### src/rtl/retospect_cfg_loader.sv
// Configuration scan-chain loader: streams bytes LSB-first into the neurochip chain,
// returns the bits shifted out as readback bytes, then pulses the network reset.

module retospect_cfg_loader #(
    parameter int unsigned CHAIN_LEN       = 523,
    parameter int unsigned NN_RESET_CYCLES = 2,
    parameter int unsigned CNT_W           = $clog2(CHAIN_LEN + 1)
) (
    input  logic       clk,
    input  logic       rst_n,
    input  logic       start,
    input  logic       abort,
    input  logic [7:0] in_data,
    input  logic       in_valid,
    output logic       in_ready,
    output logic [7:0] rd_data,
    output logic       rd_valid,
    output logic       cfg_en,
    output logic       cfg_bs,
    input  logic       cfg_bs_ret,
    output logic       net_reset,
    output logic       busy,
    output logic       done
);

    localparam int unsigned      NN_W     = (NN_RESET_CYCLES > 1) ? $clog2(NN_RESET_CYCLES) : 1;
    localparam logic [CNT_W-1:0] LAST_CNT = CNT_W'(CHAIN_LEN - 1);
    localparam logic [NN_W-1:0]  NN_LAST  = NN_W'(NN_RESET_CYCLES - 1);

    typedef enum logic [2:0] {
        IDLE,
        FETCH,
        SHIFT,
        NNRST,
        DONE
    } state_t;

    state_t           state;
    state_t           state_nx;
    logic [CNT_W-1:0] bit_cnt;
    logic [2:0]       byte_idx;
    logic [3:0]       byte_bits;
    logic [7:0]       sreg;
    logic [7:0]       rbuf;
    logic [7:0]       rbuf_nx;
    logic [NN_W-1:0]  nn_cnt;
    logic [CNT_W-1:0] remaining;
    logic [3:0]       fetch_bits;
    logic             last_bit;
    logic             chain_end;
    logic             accept;
    logic             shift_step;

    // Bits still owed to the chain decide how much of the fetched byte is used;
    // a short final byte simply ends the SHIFT phase early.
    always_comb begin
        remaining  = CNT_W'(CHAIN_LEN) - bit_cnt;
        fetch_bits = (remaining > CNT_W'(7)) ? 4'd8 : 4'(remaining);
        last_bit   = (({1'b0, byte_idx} + 4'd1) == byte_bits);
        chain_end  = (bit_cnt == LAST_CNT);
        rbuf_nx    = rbuf | (8'(cfg_bs_ret) << byte_idx);
        accept     = (state == FETCH) && in_valid && !abort;
        shift_step = (state == SHIFT) && !abort;
    end

    always_ff @(posedge clk or negedge rst_n) begin
        if (!rst_n) begin
            state <= IDLE;
        end else begin
            state <= state_nx;
        end
    end

    always_comb begin
        state_nx  = state;
        in_ready  = 1'b0;
        cfg_en    = 1'b0;
        cfg_bs    = 1'b0;
        net_reset = 1'b0;
        busy      = (state != IDLE);
        done      = 1'b0;

        unique case (state)
            IDLE: begin
                if (start) state_nx = FETCH;
            end
            FETCH: begin
                in_ready = 1'b1;
                if (in_valid) state_nx = SHIFT;
            end
            SHIFT: begin
                cfg_en = !abort;
                cfg_bs = sreg[0];
                if (last_bit) state_nx = chain_end ? NNRST : FETCH;
            end
            NNRST: begin
                net_reset = !abort;
                if (nn_cnt == NN_LAST) state_nx = DONE;
            end
            DONE: begin
                done     = !abort;
                state_nx = IDLE;
            end
            default: state_nx = IDLE;
        endcase

        if (abort) state_nx = IDLE;
    end

    always_ff @(posedge clk or negedge rst_n) begin
        if (!rst_n) begin
            bit_cnt   <= '0;
            byte_idx  <= '0;
            byte_bits <= '0;
            sreg      <= '0;
            rbuf      <= '0;
            rd_data   <= '0;
            rd_valid  <= 1'b0;
            nn_cnt    <= '0;
        end else begin
            rd_valid <= 1'b0;

            if ((state == IDLE) && start && !abort) begin
                bit_cnt <= '0;
            end

            if (accept) begin
                sreg      <= in_data;
                byte_bits <= fetch_bits;
                byte_idx  <= '0;
                rbuf      <= '0;
            end

            if (shift_step) begin
                sreg     <= {1'b0, sreg[7:1]};
                bit_cnt  <= bit_cnt + CNT_W'(1);
                byte_idx <= byte_idx + 3'd1;
                rbuf     <= rbuf_nx;
                if (last_bit) begin
                    rd_valid <= 1'b1;
                    rd_data  <= rbuf_nx;
                end
            end

            if (state == NNRST) begin
                nn_cnt <= nn_cnt + NN_W'(1);
            end else begin
                nn_cnt <= '0;
            end
        end
    end

    a_en_excl : assert property (@(posedge clk) disable iff (!rst_n) !(cfg_en && net_reset));
    a_done_idle : assert property (@(posedge clk) disable iff (!rst_n) done |=> (state == IDLE));

endmodule

### config.mk
export PLATFORM = asap7
export DESIGN_NAME = retospect_cfg_loader
export DESIGN_NICKNAME = d
export VERILOG_FILES = /design/src/rtl/retospect_cfg_loader.sv
export SDC_FILE = /design/constraint.sdc
export NUM_CORES = 1
export LEC_CHECK = 0
export BUFFER_PORTS_ARGS = -buffer_cell BUFx2_ASAP7_75t_R
export CORE_ASPECT_RATIO = 0.9
export CORE_UTILIZATION = 60
export CORNER = TC
export CTS_CLUSTER_SIZE = 8
export DETAILED_ROUTE_END_ITERATION = 8
export GPL_TIMING_DRIVEN = 1
export PLACE_DENSITY_LB_ADDON = 0.05
export SYNTH_ARGS = -nofsm -noshare
export SYNTH_HDL_FRONTEND = slang
export SYNTH_SLANG_ARGS = --single-unit
### constraint.sdc
# times in ps, capacitances in fF
create_clock -name clk -period 810 [get_ports clk]
set_input_delay 40.5 -clock clk [delete_from_list [all_inputs] [get_ports clk]]
set_output_delay 40.5 -clock clk [all_outputs]
set_load 5 [all_outputs]
==> results of run 1 <==
==> flip-flops by register name (all words and copies together) (netlist names) <==
register	count
byte_idx	3
byte_bits	4
rd_valid	1
rd_data	8
bit_cnt	10
state	3
sreg	8
rbuf	8
nn_cnt	1
==> cells in the final DEF, fill, tap and decap left out, drive strengths merged <==
cell | synthesis | final
AO22 | 9 | 9
AO211 | 1 | 1
AND3 | 12 | 12
INV | 43 | 43
AO31 | 1 | 1
OR2 | 10 | 10
TIEHI | 1 | 46
BUF | 11 | 37
AOI221 | 1 | 1
OAI21 | 11 | 11
XOR2 | 4 | 4
AO221 | 1 | 1
AND2 | 7 | 7
NOR2 | 7 | 7
OA211 | 8 | 8
AND4 | 5 | 5
OAI22 | 1 | 1
OA21 | 18 | 18
OR3 | 9 | 9
OR5 | 2 | 2
XNOR2 | 2 | 2
OR4 | 5 | 5
AO21 | 17 | 17
NAND2 | 14 | 14
DFFASRHQN | 46 | 46
==> power by group <==
group / internal (W) / leakage, nW / switching [W] / total [W]
clock: 0.0000168 / 0.955 / 0.0000206 / 0.0000373
sequential: 0.0000709 / 7.29 / 0.0000197 / 0.0000906
combinational: 0.0000372 / 19.9 / 0.0000430 / 0.0000802
total: 0.000125 / 28.2 / 0.0000833 / 0.000208
==> cells in the mapped netlist (2+ instances only) <==
cell type    count
DFFASRHQNx1     46
INVx1           40
OA21x2          18
AO21x1          17
NAND2x1         14
AND3x1          12
OAI21x1         11
OR2x2           10
AO22x1           9
OR3x1            9
OA211x2          8
NOR2x1           7
AND2x2           6
BUFx3            6
AND4x1           5
OR4x1            5
BUFx2            4
XOR2x2           4
OR5x1            2
==> area by class of cell <==
| type | instances | area (um^2) |
|---|---|---|
| clock buffers | 8 | 0.8165 |
| fillers | 302 | 15.48 |
| inverters | 43 | 1.968 |
| multi-input cells | 145 | 15.13 |
| flip-flops and latches | 46 | 17.44 |
| well taps | 52 | 1.516 |
| tie cells | 46 | 2.012 |
| repair buffers | 29 | 2.114 |
==> routing by layer <==
metal | vias up | track usage | wire length, um
M1 | 913 | - | -
M2 | 1285 | 0.1906 | 221
M3 | 148 | 0.1405 | 264
M4 | 26 | 0.02458 | 62
M5 | 0 | 0.02204 | 17
M6 | 0 | 0 | 0
M7 | - | 0 | 0
==> worst reg2reg max path: cells and delay by family, from the launching register on <==
family | cells | stage delay [ps]
and+or+nand+nor | 3 | 130
buffers and inverters | 2 | 75
DFF | 1 | 98
AOI/OAI and AO/OA | 2 | 55
==> path summary, 6_finish.rpt <==
kind / endpoint / cells past startpoint
max in group asynchronous: sreg[6] / 1
min in group asynchronous: rd_data[4] / 1
min reg2reg: byte_bits[2] / 1
max reg2reg: state[0] / 7
max: cfg_en / 4
min: sreg[6] / 2
==> through the flow <==
step / total power, W / std cells
after floorplan: 0.0001645 / 291
after global placement: 0.0001713 / 360
after detailed placement: 0.0001722 / 360
after CTS: 0.0002082 / 369
after global routing: 0.0002156 / 369
final: 0.0002081 / 369
==> cell families (layout without fill, tap and decap cells) <==
family / after synthesis / in the layout / share of synthesized area
AOI/OAI and AO/OA: 68 / 68 / 0.2162
DFF: 46 / 46 / 0.4906
xor gates and xnor gates: 6 / 6 / 0.02748
buffers and inverters: 54 / 80 / 0.08244
other: 1 / 46 / 0.001231
and+or+nand+nor: 71 / 71 / 0.1821
==> what timing repair did <==
action / 4_1_cts / 5_1_grt
hold buffers: 1 / 0
setup buffers: 0 / 0
hold endpoints to repair: 1 / 0
==> results.json, run 1 <==
{
  "period_share": 0.4836,
  "async_flop_share": 1.000,
  "cpPeakStageDelay_ps": 98,
  "crit_required_ps": 770,
  "clk_pin_slew_ps": 40,
  "fmaxAchievable_mhz": 2553,
  "drv_slew": 0,
  "worstHoldStart": "in_data[6]",
  "yosysTopAreaCell": "DFFASRHQNx1",
  "finalSetupViolCount": 0,
  "clock_skew_ps": 6.369,
  "cts_sinks": 46,
  "cp_top_family": "buffers and inverters",
  "final_cell_area_um2": 41.00,
  "vdd_ir_drop_max_mv": 1.385,
  "crit_chain": "INVx2 > OR4x1 > INVx4 > BUFx2",
  "die_h_um": 9.302,
  "drt-total-wl_um": 566,
  "end_kind": "primary output",
  "grt-ovfl-total": 0,
  "synth_cell_types": 32,
  "hpwl_um": 405.1,
  "post_dp_cell_area_um2": 40.11,
  "synthCells": 246,
  "cts_max_path_buffers": 2,
  "synth_top_area_frac": 0.4906,
  "num_rows": 26,
  "first_pass_iters": 3,
  "via_per_inst": 6.428,
  "drive_above_1_share": 0.2839,
  "path_max_fanout": 28,
  "min_period_ps": 391.7,
  "yosys_warnings": 1,
  "rsz0062_at_grt": "false",
  "clkLatencyLatePin_ps": 56,
  "slew-limit-headroom": 0.3653,
  "final_core_util": 0.7259,
  "drtIter0Drc": 48,
  "io_buffers": 28,
  "synth_seq_cells": 46,
  "wl_per_cell_um": 1.534,
  "grt_max_degree": 47,
  "startpoint": "state[0]",
  "place.gp.congestion": 0.5833,
  "outcome": "finished, final reports clean",
  "place_ws_ps": 444.7,
  "grt_pass1_wl_um": 940,
  "numCtsBuffers": 5,
  "criticalPathCategory": "register to primary output",
  "fp.coreArea_um2": 56.48,
  "power_leakage_nw": 28.17,
  "tightest_slew_ps": 203.1,
  "ctsResizeCount": 0,
  "crit_buf_inv": 3,
  "drc": 0,
  "cp.arrival_ps": 351,
  "tns_ps": 0,
  "cap_viol_max_count": 0,
  "diodes": 0,
  "root_buffer": "BUFx2",
  "drtAntennaViolNets": 0,
  "start_util": 0.6293,
  "synth.avg_cell_area_um2": 0.1445,
  "vias": 2372,
  "cts_max_level": 2,
  "slowest_stage": "DFFASRHQNx1",
  "cts_tree": "built",
  "r2r_slack_ps": 440,
  "die_x_um": 10.11,
  "yosysSeqAreaShare": 0.4906,
  "areaGrowthSynthToFinish_pct": 15.34,
  "synth.cell_area_um2": 35.55,
  "hold_viol": 0,
  "r2r_start": "state[0]",
  "die_area_um2": 94.07,
  "ioPinCount": 29,
  "first_global_vias": 2117,
  "layout.nets": 330,
  "p_per_area_nw_per_um2": 5076,
  "synth_ff_type": "DFFASRHQNx1",
  "final.setup.worst_slack_ps": 418.3,
  "whs_ps": 4.524,
  "grt.total_usage": 0.07663,
  "yosys-top-cells-area": "DFFASRHQNx1 49%, OA21x2 5.2%, INVx1 4.9%, AO21x1 4.2%, OAI21x1 3.6%",
  "worst_setup_path_start_kind": "register",
  "min_path_type": "input pin to register"
}
Note: power is estimated with default switching activity, not from simulation.
==> run 2: changes to the inputs <==
--- a/config.mk
+++ b/config.mk
@@ -5,9 +5,10 @@
 export SDC_FILE = /design/constraint.sdc
 export NUM_CORES = 1
 export LEC_CHECK = 0
+export ABC_AREA = 1
 export BUFFER_PORTS_ARGS = -buffer_cell BUFx2_ASAP7_75t_R
 export CORE_ASPECT_RATIO = 0.9
-export CORE_UTILIZATION = 60
+export CORE_UTILIZATION = 54
 export CORNER = TC
 export CTS_CLUSTER_SIZE = 8
 export DETAILED_ROUTE_END_ITERATION = 8
==> constraint.sdc (replaced) <==
# times in ps, capacitances in fF
create_clock -name clk -period 350 [get_ports clk]
set_input_delay 17.5 -clock clk [delete_from_list [all_inputs] [get_ports clk]]
set_output_delay 17.5 -clock clk [all_outputs]
set_load 5 [all_outputs]
==> run 2 against run 1 <==
Global-route usage decreased by 0.18 points. Setup slack got worse by 400 ps. Synthesized cell count rose by 13%. Die area increased by 20%. Core utilization shrank 7.2 points. Hold slack gained 0.78 ps. Sequential cell count unchanged. Critical path type unchanged. Critical endpoint unchanged. Highest routed layer unchanged.
==> results.json, run 2 <==
{
  "cp.arrival_ps": 313,
  "yosysTopAreaCell": "DFFASRHQNx1",
  "fp.coreArea_um2": 70.61,
  "diodes": 0,
  "yosysMostFrequentCell": "INVx1",
  "grt-ovfl-total": 0,
  "areaGrowthSynthToFinish_pct": 15.25,
  "vdd_ir_drop_max_mv": 2.991,
  "crit_buf_inv": 3,
  "synth_ff_type": "DFFASRHQNx1",
  "outcome": "finished, final reports clean",
  "largest_reg_flops": 10,
  "yosys-top-cells-area": "DFFASRHQNx1 44%, INVx1 5.8%, OAI21x1 5.2%, NAND3x1 5.2%, AND3x1 3.9%",
  "clkLatencyLatePin_ps": 54,
  "tightest_slew_ps": 198.5,
  "cts_sinks": 46,
  "ioPinCount": 29,
  "cts_tree": "built",
  "drive_above_1_share": 0.2680,
  "mostFrequentLayoutCells": "53 x INVx1, 46 x DFFASRHQNx1, 46 x TIEHIx1",
  "final_core_util": 0.6537,
  "async_flop_share": 1.000,
  "slew-limit-headroom": 0.3796,
  "drtIter0Drc": 33,
  "via_per_inst": 6.231,
  "path_max_fanout": 22,
  "crit_required_ps": 333,
  "die_x_um": 11.08,
  "cts_max_path_buffers": 2,
  "drc": 0,
  "power_leakage_nw": 32.32,
  "cp_top_family": "buffers and inverters",
  "num_rows": 29,
  "layout.nets": 376,
  "drtAntennaViolNets": 0,
  "yosys_warnings": 1,
  "regMostFlops": "bit_cnt",
  "finalSetupViolCount": 0,
  "root_buffer": "BUFx2",
  "synth_cell_types": 35,
  "crit_chain": "INVx5 > NOR2x2 > AND2x2 > BUFx4f > BUFx2",
  "hold_viol": 0,
  "period_share": 0.9452,
  "drt-total-wl_um": 642,
  "tns_ps": 0,
  "cpPeakStageDelay_ps": 85,
  "synth.cell_area_um2": 40.05,
  "wl_per_cell_um": 1.529,
  "numCtsBuffers": 5,
  "first_pass_iters": 3,
  "p_per_area_nw_per_um2": 10810,
  "rsz0062_at_grt": "false",
  "end_kind": "primary output",
  "yosysSeqAreaShare": 0.4354,
  "worst_setup_path_start_kind": "register",
  "synth_top_area_frac": 0.4354,
  "synth.avg_cell_area_um2": 0.1446,
  "cts_max_level": 2,
  "min_path_type": "input pin to register",
  "first_global_vias": 2470,
  "hpwl_um": 483.5,
  "vias": 2617,
  "synth_seq_cells": 46,
  "grt.total_usage": 0.07480,
  "cap_viol_max_count": 0,
  "io_buffers": 28,
  "fmaxAchievable_mhz": 3023,
  "synthTopCellsByCount": "53 x INVx1, 46 x DFFASRHQNx1, 18 x AND3x1, 18 x AO21x1, 18 x OAI21x1",
  "die_h_um": 10.17,
  "place.gp.congestion": 0.5410,
  "synthCells": 277,
  "min_period_ps": 330.8,
  "slowest_stage": "DFFASRHQNx1",
  "whs_ps": 5.300,
  "die_area_um2": 112.6,
  "grt_max_degree": 47,
  "start_util": 0.5672,
  "grt_pass1_wl_um": 1080,
  "clock_skew_ps": 5.338,
  "layout_commonest_cell": "INVx1",
  "final.setup.worst_slack_ps": 19.18,
  "drv_slew": 0,
  "criticalPathCategory": "register to primary output",
  "clk_pin_slew_ps": 38,
  "place_ws_ps": 44.95
}
[run 2: cell count changes after synthesis, sizes merged, moves of 7 or more]
| cell | change |
|---|---|
| OAI21 | +7 |
| INV | +14 |
| NOR2 | +9 |
| AND3 | +9 |
| OA21 | -16 |
| NAND3 | +13 |
| AOI21 | +12 |
| OR2 | -10 |
[run 2: worst paths after layout]
| path | slack (ps) | from | cells after the start | endpoint |
|---|---|---|---|---|
| worst max register to register | 44 | byte_idx[1] | 7 | rd_data[4] |
| worst min-delay path | 5 | in_data[5] | 3 | sreg[5] |
| max in group asynchronous | 297 | rst_n | 2 | rd_data[0] |
| worst min register to register | 54 | rd_data[1] | 1 | rd_data[1] |
| min in group asynchronous | 11 | rst_n | 2 | nn_cnt |
| worst max-delay path | 19 | state[0] | 5 | cfg_en |
[run 2: area by class of cell]
cell class / count / area (um^2)
Tie cell: 46 / 2.012
Timing Repair Buffer: 43 / 3.237
Tap cell: 58 / 1.691
Sequential cell: 46 / 17.44
Fill cell: 379 / 24.45
Multi-Input combinational cell: 163 / 18.68
Inverter: 57 / 2.595
Clock buffer: 7 / 0.5103
[run 2: kinds of logic (layout without fill, tap and decap cells)]
group / count (synthesis) / in the layout / synth area share
AND/OR/NAND/NOR: 87 / 87 / 0.2446
AO/OA/AOI/OAI: 70 / 70 / 0.1977
buffers and inverters: 67 / 107 / 0.09720
flip-flops: 46 / 46 / 0.4354
XOR/XNOR: 6 / 6 / 0.02403
other: 1 / 46 / 0.001092
[run 2: stage by stage]
stage / cells / power, W / instance area [um^2]
floorplan: 322 / 0.0004086 / 42.02
global placement: 401 / 0.0004306 / 44.72
detailed placement: 401 / 0.0004327 / 44.72
CTS: 418 / 0.0004975 / 45.97
global route: 420 / 0.0005183 / 46.16
finish: 420 / 0.0004988 / 46.16
[run 2: layer usage]
metal  share of wire  routed length [um]  global-route usage
M7                 0                   0                   0
M2              0.39                 248              0.1713
M3              0.51                 329              0.1520
M4             0.059                  38             0.01680
M6                 0                   0                   0
M5             0.040                  26             0.02494
[run 2: worst register-to-register path, delay by kind of cell, from the launching register on]
family / cells / stage delay, ps
buffers and inverters: 1 / 34
AOI/OAI and AO/OA: 3 / 64
DFF: 1 / 105
and+or+nand+nor: 3 / 85
[run 2: power by group]
part | internal (W) | leakage (nW) | switching, W
logic | 0.0000918 | 24.5 | 0.000150
clock network | 0.0000202 | 0.477 | 0.0000451
registers | 0.000159 | 7.33 | 0.0000324
[run 2: what timing repair did]
| item | in CTS | in global routing |
|---|---|---|
| hold endpoints to repair | 10 | 1 |
| hold buffers | 9 | 1 |
| gates resized for setup | 0 | 1 |
| endpoints found under the setup margin | 1 | 1 |
| setup buffers | 1 | 1 |
| pin swaps | 0 | 0 |
==> run 3: changes to the inputs <==
==> constraint.sdc (replaced) <==
# times in ps, capacitances in fF
create_clock -name clk -period 275 [get_ports clk]
set_input_delay 13.75 -clock clk [delete_from_list [all_inputs] [get_ports clk]]
set_output_delay 13.75 -clock clk [all_outputs]
set_load 5 [all_outputs]
==> run 3 against run 2 <==
Combinational power up 55%. First-iteration DRC count increased by 30%. Hold slack worse by 0.59 ps. Critical path type is now register to register. Highest routed layer unchanged.
==> results.json, run 3 (synthesis gave the netlist of run 2 again) <==
{
  "startpoint": "state[0]",
  "worstHoldEndpoint": "sreg[7]",
  "crit_required_ps": 314,
  "r2r_end": "bit_cnt[3]",
  "die_x_um": 11.08,
  "ioPinCount": 29,
  "diodes": 0,
  "place_ws_ps": 8.774,
  "first_pass_iters": 2,
  "cts_sinks": 46,
  "vdd_ir_drop_max_mv": 5.360,
  "period_share": 0.9686,
  "clk_pin_slew_ps": 41,
  "p_per_area_nw_per_um2": 14220,
  "p_seq_frac": 0.325,
  "drtAntennaViolNets": 0,
  "regMostFlops": "bit_cnt",
  "cp.arrival_ps": 305,
  "r2r_slack_ps": 9,
  "grt_pass1_wl_um": 1101,
  "path_max_fanout": 4,
  "tns_ps": 0,
  "tightest_slew_ps": 197.2,
  "worst_setup_path_start_kind": "register",
  "wl_m4_um": 42,
  "via_per_inst": 6.128,
  "layout.nets": 402,
  "clkLatencyLatePin_ps": 57,
  "cap_viol_max_count": 0,
  "clock_skew_ps": 6.151,
  "die_h_um": 10.17,
  "num_rows": 29,
  "areaGrowthSynthToFinish_pct": 22.90,
  "crit_chain": "INVx5 > NOR2x2 > BUFx6f > NAND2x2 > AOI21x1 > BUFx3 > NAND3x1 > NAND2x1 > AND3x1",
  "worstHoldStart": "in_data[7]",
  "outcome": "finished, final reports clean",
  "io_buffers": 28,
  "r2r_start": "state[0]",
  "post_dp_cell_area_um2": 45.91,
  "route.m3.wl_um": 345,
  "slowest_stage": "DFFASRHQNx1",
  "p_comb_frac": 0.534,
  "drc": 0,
  "grt.total_usage": 0.07542,
  "root_buffer": "BUFx2",
  "layout_commonest_cell": "INVx1",
  "min_path_type": "input pin to register",
  "grt-ovfl-total": 0,
  "cpPeakStageDelay_ps": 79,
  "cts_max_level": 2,
  "drive_above_1_share": 0.3316,
  "numCtsBuffers": 5,
  "min_period_ps": 266.4,
  "place.gp.congestion": 0.5457,
  "drv_slew": 0,
  "final_cell_area_um2": 49.22,
  "hpwl_um": 475.9,
  "fp.coreArea_um2": 70.61,
  "vias": 2739,
  "die_area_um2": 112.6,
  "wl_per_cell_um": 1.508,
  "cp_top_family": "flip-flops",
  "power.switching_w": 0.0003109,
  "wl_m2_um": 258,
  "min_path_cells": 4,
  "clock_power_share": 0.141,
  "slew-limit-headroom": 0.3836,
  "cts_tree": "built",
  "reg2reg_depth": 9,
  "cts_max_path_buffers": 2,
  "start_util": 0.5672,
  "criticalPathCategory": "register to register",
  "drt-total-wl_um": 674,
  "final.setup.worst_slack_ps": 8.641,
  "drtIter0Drc": 43,
  "hold_viol": 0,
  "power_leakage_nw": 37.89,
  "first_global_vias": 2524,
  "swShare": 0.4442,
  "grt_max_degree": 47,
  "crit_buf_inv": 3,
  "fmaxAchievable_mhz": 3754,
  "largest_reg_flops": 10,
  "mostFrequentLayoutCells": "51 x INVx1, 49 x BUFx2, 46 x DFFASRHQNx1, 46 x TIEHIx1, 19 x BUFx3",
  "rsz0062_at_grt": "true",
  "finalSetupViolCount": 0,
  "final_core_util": 0.6971,
  "p_int_w": 0.0003889,
  "end_kind": "register"
}
==> run 3: changes by cell type in the layout (fill, tap and decap cells not counted), moves of 2 or more <==
cell	delta
BUFx6f	+5
BUFx2	+4
NAND2x1	-2
BUFx3	+15
NAND2x2	+2
INVx2	+2
INVx1	-2
INVx3	+2
==> run 3: per-stage QoR <==
stage / hold slack (ps) / instances / power, W
2_1_floorplan: -7.413 / 322 / 0.0005200
4_1_cts: 0.9709 / 436 / 0.0006863
6_report: 4.712 / 447 / 0.0006998
3_5_place_dp: 39.81 / 412 / 0.0005716
5_1_grt: 1.280 / 447 / 0.0007260
3_3_place_gp: 39.69 / 412 / 0.0005696
==> run 3: metal layers <==
layer  track usage  vias to the layer above  part of all wire
M1               -                     1073                 -
M3          0.1537                      128              0.51
M4         0.01680                       27             0.062
M5         0.02494                        0             0.042
M7               0                        -                 0
M6               0                        0                 0
M2          0.1723                     1511              0.38
==> run 3: power groups by stage <==
stage	Clock (W)	Sequential [W]	Combinational, W
floorplan	0	0.000238	0.000282
detailed placement	0	0.000236	0.000336
global route	0.000107	0.000230	0.000389
finish	0.0000988	0.000227	0.000374
global placement	0	0.000235	0.000334
CTS	0.000101	0.000228	0.000357
==> run 3: final cells by class <==
type / count / area (um^2)
multi-input combinational: 163 / 18.91
inverter: 57 / 2.624
fill: 383 / 21.39
clock inverter: 2 / 0.1458
timing repair buffer: 69 / 5.861
tap: 58 / 1.691
clock buffer: 6 / 0.5395
sequential: 46 / 17.44
tie: 46 / 2.012
==> run 3: worst max-delay path by stage <==
stage                             to  slack, ps  cells past startpoint
after floorplan           bit_cnt[4]        0.3                      8
after global placement       sreg[6]         10                      6
after detailed placement     sreg[5]          9                      6
after CTS                    sreg[5]        0.6                      6
after global routing      bit_cnt[4]         -4                      9
final                     bit_cnt[3]          9                      9
==> run 3: worst register-to-register path: stages (launching register included) <==
cell	delay, ps
DFFASRHQNx1	79
INVx5	14
NOR2x2	15
BUFx6f	20
NAND2x2	9
AOI21x1	27
BUFx3	30
NAND3x1	13
NAND2x1	13
AND3x1	28
==> run 3: timing repair <==
item                                    CTS  global route
pin swaps                                 0             1
endpoints found under the hold margin    57             5
setup buffers                             5             6
resized for setup                         5             8
endpoints found under the setup margin    2            20
hold buffers                             12             5
